### src/rtl/brlshift_pipe.sv
// Pipelined barrel shifter/rotator (SHL/SHR/SAR/ROL/ROR/PASS) with carry-out and zero flags.
// Latency: STAGES cycles from input transfer to out_vld; sustained throughput one op per cycle.
// Backpressure: per-stage valid with bubble collapse; in_rdy depends only on out_rdy and stage valids.
module brlshift_pipe #(
    parameter int WIDTH  = 32,
    parameter int CNTW   = $clog2(WIDTH),
    parameter int STAGES = 2
) (
    input  logic             clk,
    input  logic             rst_n,
    input  logic             in_vld,
    output logic             in_rdy,
    input  logic [WIDTH-1:0] arg,
    input  logic [CNTW-1:0]  cnt,
    input  logic [2:0]       op,
    output logic             out_vld,
    input  logic             out_rdy,
    output logic [WIDTH-1:0] out,
    output logic             flg,
    output logic             zf
);

    // Log-shift levels handled per stage; the last populated stage takes the remainder.
    localparam int LPS = (CNTW + STAGES - 1) / STAGES;

    localparam logic [2:0] OP_SHL = 3'd0;
    localparam logic [2:0] OP_SHR = 3'd1;
    localparam logic [2:0] OP_SAR = 3'd2;
    localparam logic [2:0] OP_ROL = 3'd3;
    localparam logic [2:0] OP_ROR = 3'd4;

    // Per-stage payload: partial result, shift count, mode and running carry.
    // The count travels whole; each stage only inspects the bits of its own levels.
    typedef struct packed {
        logic [WIDTH-1:0] dat;
        logic [CNTW-1:0]  cnt;
        logic [2:0]       op;
        logic             cy;
    } stg_t;

    // One log-shift level: shift/rotate by 2^lvl when that count bit is set.
    // The carry is overwritten by every level that actually moves bits, so after
    // the highest set level it holds the last bit shifted or rotated out overall.
    function automatic stg_t apply_level(input stg_t s, input int lvl);
        stg_t r;
        int   sh;
        r  = s;
        sh = 1 << lvl;
        if (s.cnt[lvl]) begin
            case (s.op)
                OP_SHL: begin
                    r.cy  = s.dat[WIDTH-sh];
                    r.dat = s.dat << sh;
                end
                OP_SHR: begin
                    r.cy  = s.dat[sh-1];
                    r.dat = s.dat >> sh;
                end
                OP_SAR: begin
                    r.cy  = s.dat[sh-1];
                    r.dat = $signed(s.dat) >>> sh;
                end
                OP_ROL: begin
                    r.dat = (s.dat << sh) | (s.dat >> (WIDTH-sh));
                    r.cy  = r.dat[0];
                end
                OP_ROR: begin
                    r.dat = (s.dat >> sh) | (s.dat << (WIDTH-sh));
                    r.cy  = r.dat[WIDTH-1];
                end
                default: r = s;
            endcase
        end
        return r;
    endfunction

    stg_t              stg_q [STAGES];
    stg_t              stg_d [STAGES];
    stg_t              src   [STAGES];
    stg_t              res   [STAGES];
    logic [STAGES-1:0] vld_q;
    logic [STAGES-1:0] vld_d;
    logic [STAGES-1:0] up_vld;
    logic [STAGES-1:0] ld;
    logic              zf_q;
    logic              zf_d;

    // Load enables ripple back from the sink: a stage loads when empty or when its successor loads.
    always_comb begin
        logic nxt;
        nxt = out_rdy;
        ld  = '0;
        for (int k = STAGES - 1; k >= 0; k--) begin
            ld[k] = !vld_q[k] || nxt;
            nxt   = ld[k];
        end
    end

    assign in_rdy = ld[0];

    // Stage inputs: stage 0 takes the operand port, later stages take their predecessor's register.
    always_comb begin
        src[0]    = '{dat: arg, cnt: cnt, op: op, cy: 1'b0};
        up_vld    = '0;
        up_vld[0] = in_vld;
        for (int k = 1; k < STAGES; k++) begin
            src[k]    = stg_q[k-1];
            up_vld[k] = vld_q[k-1];
        end
    end

    // Each stage applies its slice of the log-shift levels to its input.
    always_comb begin
        for (int k = 0; k < STAGES; k++) begin
            res[k] = src[k];
            for (int l = 0; l < CNTW; l++) begin
                if (l >= k * LPS && l < (k + 1) * LPS) begin
                    res[k] = apply_level(res[k], l);
                end
            end
        end
    end

    // Next state: payload only moves on a real transfer so outputs hold while empty or stalled.
    always_comb begin
        vld_d = vld_q;
        zf_d  = zf_q;
        for (int k = 0; k < STAGES; k++) begin
            stg_d[k] = stg_q[k];
            if (ld[k]) begin
                vld_d[k] = up_vld[k];
            end
            if (ld[k] && up_vld[k]) begin
                stg_d[k] = res[k];
            end
        end
        if (ld[STAGES-1] && up_vld[STAGES-1]) begin
            zf_d = (res[STAGES-1].dat == '0);
        end
    end

    // Pipeline registers; reset drops every in-flight operation and clears the visible result.
    always_ff @(posedge clk or negedge rst_n) begin
        if (!rst_n) begin
            vld_q <= '0;
            zf_q  <= 1'b0;
            for (int k = 0; k < STAGES; k++) begin
                stg_q[k] <= '0;
            end
        end else begin
            vld_q <= vld_d;
            zf_q  <= zf_d;
            for (int k = 0; k < STAGES; k++) begin
                stg_q[k] <= stg_d[k];
            end
        end
    end

    assign out_vld = vld_q[STAGES-1];
    assign out     = stg_q[STAGES-1].dat;
    assign flg     = stg_q[STAGES-1].cy;
    assign zf      = zf_q;

endmodule

### config.mk
export PLATFORM = asap7
export DESIGN_NAME = brlshift_pipe
export DESIGN_NICKNAME = d
export VERILOG_FILES = /design/src/rtl/brlshift_pipe.sv
export SDC_FILE = /design/constraint.sdc
export NUM_CORES = 1
export LEC_CHECK = 0
export BUFFER_PORTS_ARGS = -buffer_cell BUFx2_ASAP7_75t_R
export CORE_MARGIN = 1
export CORE_UTILIZATION = 58
export CORNER = BC
export CTS_CLUSTER_SIZE = 40
export DETAILED_ROUTE_END_ITERATION = 8
export PLACE_DENSITY = 0.78
export SLEW_MARGIN = 5
export SYNTH_ARGS = -nofsm -noshare
export SYNTH_HDL_FRONTEND = slang
export SYNTH_SLANG_ARGS = --single-unit
export TNS_END_PERCENT = 100
### constraint.sdc
# times in ps, capacitances in fF
create_clock -name clk -period 530 [get_ports clk]
set_input_delay 79.5 -clock clk [delete_from_list [all_inputs] [get_ports clk]]
set_output_delay 79.5 -clock clk [all_outputs]
set_load 0.5 [all_outputs]
==> flow_metrics.py, run 1 <==
metrics = {
    "run_status": {
        "outcome": "complete, no violations",
    },
    "global_routing": {
        "grt_pass1_wl_um": 4341,
        "grt-ovfl-total": 0,
        "grt_max_degree": 90,
        "grt_pass1_vias": 8426,
        "grt_usage_pct": 12.70,
    },
    "critical_path": {
        "crit_type": "flop to flop",
        "r2r_cells": 8,
        "crit_chain": "AOI21x1 > NOR2x1 > AND4x1 > AOI211x1 > OAI22x1 > AND4x1 > AND4x1 > AO32x1",
        "crit_path_start_kind": "flop",
        "cp.required_ps": 564,
        "end_kind": "flop",
        "crit_slowest_cell": "DFFASRHQNx1",
        "crit_path_max_fanout": 23,
        "cpPeakStageDelay_ps": 100,
        "critPathArrivalTime_ps": 405,
        "crit_path_frequent_cell": "AND4x1",
    },
    "sta": {
        "setup_tns_ps": 0,
        "fmax_ghz": 2.694,
        "tightest_slew_ps": 176.5,
        "slew-limit-headroom_pct": 44.84,
        "drv_slew": 0,
        "setup_viol_count_final": 0,
        "period_minus_slack_ps": 371.2,
        "hold_ws_ps": 35.76,
        "skew_ps": 4.836,
        "rsz0062_at_grt": "no",
        "hold_viol": 0,
        "fin_crit_sh_pct": 70.04,
    },
    "routing": {
        "finalWirelength_um": 2794,
        "ant_nets": 0,
        "vias": 9951,
        "m3_length_um": 1410,
        "wire_per_inst_um": 2.477,
        "drt_iter0_markers": 393,
        "dr_wl_m4_um": 367,
        "vias_per_cell": 8.822,
        "dr.pass1.iters": 4,
        "drc": 0,
        "m2_length_um": 892,
    },
    "power": {
        "sw_frac_of_total_pct": 42.31,
        "powerDensity_mw_per_mm2": 8387,
        "p_clk_share_pct": 13.6,
        "p_leak_nw": 59.67,
        "intPower_uw": 584.9,
        "pwr-share-comb_pct": 55.6,
        "p_switching_uw": 429.0,
        "ir_drop_mv": 2.274,
        "p_total_mw": 1.014,
        "seqPwrFrac_pct": 30.9,
    },
    "layout": {
        "drive_gt1_share_pct": 31.58,
        "syn_to_final_growth_pct": 6.362,
        "diodes": 0,
        "fill_cells": 1090,
        "fin_nets": 1065,
        "stdcell_count": 1128,
    },
    "placed_design": {
        "port_buffers": 79,
        "dp.cells": 1112,
        "dp_hpwl_um": 2102,
        "gp_congestion": 0.6250,
    },
    "yosys": {
        "synthArstFlopShare_pct": 100.0,
        "seq_area_frac_synth_pct": 24.68,
        "yosys_warnings": 1,
        "netlist_instances": 939,
        "yosys_register_bits": 74,
        "synth_area_leaders": "DFFASRHQNx1 25%, AO21x1 9.9%, OA21x2 8.4%, AO221x1 7.3%, OR3x1 4.7%",
        "syn_area_per_cell_um2": 0.1211,
        "synth_top_cell_by_area": "DFFASRHQNx1",
        "synthFlopType": "DFFASRHQNx1",
        "yosysUniqueCellTypes": 40,
        "syn-cell-area_um2": 113.7,
        "synth_top_area_share_pct": 24.68,
    },
    "clocking": {
        "clkTransAtPathRegs_ps": 21,
        "cts_buffers": 9,
        "clockBufferDepth": 2,
        "postCtsSetupBuffers": 0,
        "htree_levels": 3,
        "cts-resized-gates": 0,
        "clkLatencyLatePin_ps": 50,
        "cts_tree": "built",
        "cts_root_buf": "BUFx4",
        "clock-sinks": 74,
        "cts_hold_buf": 0,
    },
    "floorplanning": {
        "die-height_um": 16.00,
        "floorplan.die_area_um2": 256.0,
        "fp.dieW_um": 16.00,
        "num_io_pins": 80,
        "start_util_pct": 59.25,
        "placementRows": 51,
        "core_area_um2": 191.8,
    },
    "hold_path": {
        "hold_depth": 2,
        "hold_path_class": "input port to flop",
    },
    "flow_run": {
        "drv_cap": 0,
    },
}
[state kept, by name, summed over array words and instances, names as in the netlist]
name,count
flg,1
zf,1
src,38
vld_q,2
out,32
[cell usage in the layout, fill, tap and decap left out, drive strengths merged, types with 29 or more instances in the layout]
master / instances
AO221: 57
NOR2: 34
OA211: 29
DFFASRHQN: 74
OA21: 94
OR3: 61
TIEHI: 74
INV: 80
BUF: 95
AND2: 36
NAND2: 38
AO21: 131
[cell families (layout without fill, tap and decap cells)]
kind of cell / Yosys count / after routing / share of synthesized area (%)
AND/OR/NAND/NOR: 236 / 236 / 18.68
AO/OA/AOI/OAI: 461 / 461 / 46.88
other: 1 / 74 / 0.03848
adder cells (fa/ha/maj): 1 / 1 / 0.1154
buffers and inverters: 162 / 176 / 9.043
XOR/XNOR: 4 / 4 / 0.5644
flip-flops: 74 / 74 / 24.68
[worst max-delay path: cells and delay by family (launching register included)]
kind | cells | cell delay [ps]
flip-flops | 1 | 100
AO/OA/AOI/OAI | 4 | 90
AND/OR/NAND/NOR | 4 | 155
[metal layers]
layer / vias up / GRT usage, % / part of all wire, %
M7: - / 0 / 0
M3: 963 / 26.72 / 50
M2: 5237 / 29.03 / 32
M4: 116 / 2.178 / 13
M1: 3635 / - / -
M6: 0 / 0 / 0
M5: 0 / 3.579 / 4.4
[synth_stat cells (2+ instances only)]
| master | number |
|---|---|
| OAI21x1 | 19 |
| BUFx4f | 2 |
| OA22x2 | 27 |
| NOR2x1 | 33 |
| AOI221x1 | 3 |
| AO221x1 | 57 |
| NAND2x1 | 38 |
| OA211x2 | 29 |
| AO21x1 | 128 |
| OAI22x1 | 13 |
| OR4x1 | 2 |
| AOI211x1 | 5 |
| OA33x2 | 4 |
| AOI21x1 | 24 |
| AND4x1 | 25 |
| OR2x2 | 16 |
| INVx1 | 76 |
| AO21x2 | 3 |
| AND2x2 | 35 |
| AO22x1 | 27 |
| BUFx3 | 8 |
| DFFASRHQNx1 | 74 |
| OA21x2 | 94 |
| OA222x2 | 6 |
| AO33x2 | 2 |
| BUFx2 | 71 |
| XNOR2x2 | 3 |
| AND3x1 | 23 |
| OR3x1 | 61 |
| BUFx6f | 4 |
| AOI22x1 | 9 |
| AO32x1 | 10 |
[final cells by class]
class / count / area (µm²) / share of cell area [%]
Clock buffer: 11 / 1.166 / 0.9648
Clock inverter: 5 / 0.6561 / 0.5427
Tie cell: 74 / 3.237 / 2.677
Multi-Input combinational cell: 702 / 75.29 / 62.28
Inverter: 76 / 3.324 / 2.750
Sequential cell: 74 / 28.05 / 23.20
Timing Repair Buffer: 84 / 6.197 / 5.125
Tap cell: 102 / 2.974 / 2.460
[stage by stage]
stage	utilization, %	instance area, µm²	worst slack [ps]
global route	63.02	120.9	153.4
finish	63.02	120.9	158.8
detailed placement	62.07	119.1	169.0
CTS	63.02	120.9	168.6
floorplan	-	116.9	232.0
global placement	62.07	119.1	172.6
[path summary, 6_finish.rpt]
kind | start | to | slack (ps)
worst max-delay path | src[1]$_DFFE_PN0P_ | zf$_DFFE_PN0P_ | 159
worst min-delay path | out_rdy | vld_q[1]$_DFFE_PN0P_ | 36
worst max register to register | src[1]$_DFFE_PN0P_ | zf$_DFFE_PN0P_ | 159
worst min register to register | out[3]$_DFFE_PN0P_ | out[3]$_DFFE_PN0P_ | 40
max in group asynchronous | rst_n | src[28]$_DFFE_PN0P_ | 401
min in group asynchronous | rst_n | out[16]$_DFFE_PN0P_ | 40
[power groups by stage]
stage	combinational (mW)	clock, mW	sequential, mW
6_report	0.563	0.137	0.313
3_3_place_gp	0.554	0	0.316
3_5_place_dp	0.557	0	0.318
4_1_cts	0.558	0.138	0.312
2_1_floorplan	0.476	0	0.303
5_1_grt	0.584	0.144	0.316
Power figures use the tool's default switching activity.
==> run 2: changes to the inputs <==
--- a/config.mk
+++ b/config.mk
@@ -5,9 +5,10 @@
 export SDC_FILE = /design/constraint.sdc
 export NUM_CORES = 1
 export LEC_CHECK = 0
+export ABC_AREA = 1
 export BUFFER_PORTS_ARGS = -buffer_cell BUFx2_ASAP7_75t_R
 export CORE_MARGIN = 1
-export CORE_UTILIZATION = 58
+export CORE_UTILIZATION = 56
 export CORNER = BC
 export CTS_CLUSTER_SIZE = 40
 export DETAILED_ROUTE_END_ITERATION = 8
==> constraint.sdc (replaced) <==
# times in ps, capacitances in fF
create_clock -name clk -period 330 [get_ports clk]
set_input_delay 49.5 -clock clk [delete_from_list [all_inputs] [get_ports clk]]
set_output_delay 49.5 -clock clk [all_outputs]
set_load 0.5 [all_outputs]
==> flow_metrics.py, run 2 <==
metrics = {
    "floorplanning": {
        "floorplan.die_area_um2": 285.6,
        "start_util_pct": 57.43,
        "core_area_um2": 216.5,
        "fp.dieW_um": 16.90,
        "placementRows": 54,
        "die-height_um": 16.90,
        "num_io_pins": 80,
    },
    "power": {
        "p_leak_nw": 68.31,
        "powerDensity_mw_per_mm2": 12560,
        "ir_drop_mv": 4.236,
    },
    "placed_design": {
        "gp_congestion": 0.6158,
        "port_buffers": 79,
        "dp_hpwl_um": 2137,
        "placed_area_um2": 134.0,
        "dp.cells": 1339,
    },
    "sta": {
        "slew-limit-headroom_pct": 62.05,
        "hold_ws_ps": 4.499,
        "fin_crit_sh_pct": 92.65,
        "rsz0062_at_grt": "no",
        "skew_ps": 4.326,
        "setup_viol_count_final": 0,
        "drv_slew": 0,
        "period_minus_slack_ps": 305.8,
        "setup_tns_ps": 0,
        "fmax_ghz": 3.271,
        "tightest_slew_ps": 121.4,
        "hold_viol": 0,
    },
    "layout": {
        "fin_area_um2": 135.7,
        "drive_gt1_share_pct": 15.56,
        "stdcell_count": 1355,
        "fill_cells": 1280,
        "syn_to_final_growth_pct": 9.110,
        "largest_reg_flops": 38,
        "layout_commonest_cell": "NAND2x1",
        "multiInputGateArea_um2": 84.40,
        "fin_nets": 1286,
        "seq_area_um2": 28.05,
        "diodes": 0,
        "utilization_pct": 62.67,
        "layout_common_cells": "221 x NAND2x1, 178 x NOR2x1, 131 x OAI21x1",
    },
    "critical_path": {
        "critPathArrivalTime_ps": 342,
        "crit_path_max_fanout": 11,
        "crit_type": "flop to flop",
        "crit_end": "zf$_DFFE_PN0P_",
        "crit_slowest_cell": "DFFASRHQNx1",
        "crit_path_start": "src[1]$_DFFE_PN0P_",
        "r2r_cells": 13,
        "cp.required_ps": 366,
        "end_kind": "flop",
        "crit_chain": "NAND2x2 > NOR2x1 > NOR2x1 > NAND2x1 > NAND2x1 > INVx1 > OAI21x1 > OAI21x1 > NAND2x1 > NAND2x1 > NOR2x1 > NAND3x1 > OAI21x1",
        "r2r-end": "zf$_DFFE_PN0P_",
        "cpPeakStageDelay_ps": 72,
        "rrSetupSlack_ps": 24,
        "r2r-start": "src[1]$_DFFE_PN0P_",
        "crit_path_frequent_cell": "NAND2x1",
        "crit_path_start_kind": "flop",
    },
    "routing": {
        "drt_iter0_markers": 203,
        "drc": 0,
        "m2_length_um": 944,
        "vias": 9401,
        "finalWirelength_um": 2594,
        "dr_wl_m4_um": 230,
        "m3_length_um": 1358,
        "wire_per_inst_um": 1.914,
        "vias_per_cell": 6.938,
        "ant_nets": 0,
        "dr.pass1.iters": 4,
    },
    "clocking": {
        "clkLatencyLatePin_ps": 50,
        "cts_root_buf": "BUFx4",
        "cts-resized-gates": 0,
        "clockBufferDepth": 2,
        "cts_tree": "built",
        "htree_levels": 3,
        "postCtsSetupBuffers": 0,
        "cts_hold_buf": 0,
        "cts_buffers": 9,
        "clock-sinks": 74,
        "clkTransAtPathRegs_ps": 20,
    },
    "flow_run": {
        "drv_cap": 0,
    },
    "yosys": {
        "synth_top_cell_by_area": "DFFASRHQNx1",
        "synthArstFlopShare_pct": 100.0,
        "yosysUniqueCellTypes": 30,
        "synthFlopType": "DFFASRHQNx1",
        "synth_top_area_share_pct": 22.56,
        "yosysMostFrequentCell": "NAND2x1",
        "synth_area_leaders": "DFFASRHQNx1 23%, NAND2x1 16%, NOR2x1 13%, OAI21x1 12%, AOI21x1 11%",
        "seq_area_frac_synth_pct": 22.56,
        "syn-cell-area_um2": 124.4,
        "yosys_warnings": 1,
        "yosys_register_bits": 74,
        "syn_area_per_cell_um2": 0.1113,
        "netlist_top_cells_count": "222 x NAND2x1, 179 x NOR2x1, 131 x OAI21x1",
        "netlist_instances": 1117,
    },
    "hold_path": {
        "hold_depth": 2,
        "hold_path_class": "input port to flop",
    },
    "global_routing": {
        "grt_usage_pct": 11.38,
        "grt_pass1_vias": 8616,
        "grt-ovfl-total": 0,
        "grt_pass1_wl_um": 4228,
        "grt_max_degree": 45,
    },
    "run_status": {
        "outcome": "complete, no violations",
    },
}
## run 2: cell types whose count changed in the layout (fill, tap and decap cells not counted), sizes merged, moves of 26 or more
cell   before  now
INV        80  136
AO221      57    2
AOI21      24  122
NOR2       34  181
NAND2      38  225
OAI21      19  131
BUF        95  121
OA211      29    0
AO21      131   82
OR3        61    3
OA22       27    0
OA21       94   12
## run 2: cells by family after synthesis
logic type | synth area share, %
xor+xnor | 0.1290
flops | 22.56
simple gates | 33.51
buf+inv | 9.626
compound gates | 34.14
other cells | 0.03517
## run 2: worst min path at each step
stage                                     from                   end  slack, ps
final                                  out_rdy  vld_q[1]$_DFFE_PN0P_          4
after CTS                              out_rdy  vld_q[1]$_DFFE_PN0P_          4
after global placement    vld_q[1]$_DFFE_PN0P_  vld_q[1]$_DFFE_PN0P_         42
after detailed placement  vld_q[1]$_DFFE_PN0P_  vld_q[1]$_DFFE_PN0P_         42
after global routing                   out_rdy  vld_q[1]$_DFFE_PN0P_          3
after floorplan                          rst_n       flg$_DFFE_PN0P_         33
## run 2: metal layers
layer  vias up  global-route usage [%]  share of wire (%)
M4          54                   2.249                8.9
M3         465                   24.06                 52
M5           0                   2.701                2.4
M1        3759                       -                  -
M2        5123                   26.14                 36
M7           -                       0                  0
M6           0                       0                  0
## run 2: metrics by stage
step / power, mW / worst slack (ps)
final: 1.705 / 24.24
after global routing: 1.768 / 17.88
after CTS: 1.704 / 29.70
after detailed placement: 1.484 / 34.15
after global placement: 1.476 / 35.52
after floorplan: 1.312 / 79.48
## run 2: report_power, final
part | switching, mW | internal (mW)
combinational | 0.647 | 0.368
sequential | 0.0645 | 0.400
clock | 0.130 | 0.0959
## run 2: final cells by class
| type | instances | area share [%] |
|---|---|---|
| Clock buffer | 10 | 0.8489 |
| Clock inverter | 6 | 0.3546 |
| Inverter | 130 | 4.341 |
| Multi-Input combinational cell | 842 | 62.21 |
| Sequential cell | 74 | 20.67 |
| Tap cell | 108 | 2.321 |
| Tie cell | 74 | 2.386 |
| Timing Repair Buffer | 111 | 6.867 |
## run 2: worst max-delay path: cells and delay by family (launching register included)
family,cells,cell delay [ps]
AOI/OAI and AO/OA,3,28
buffers and inverters,1,9
DFF,1,72
and+or+nand+nor,9,175
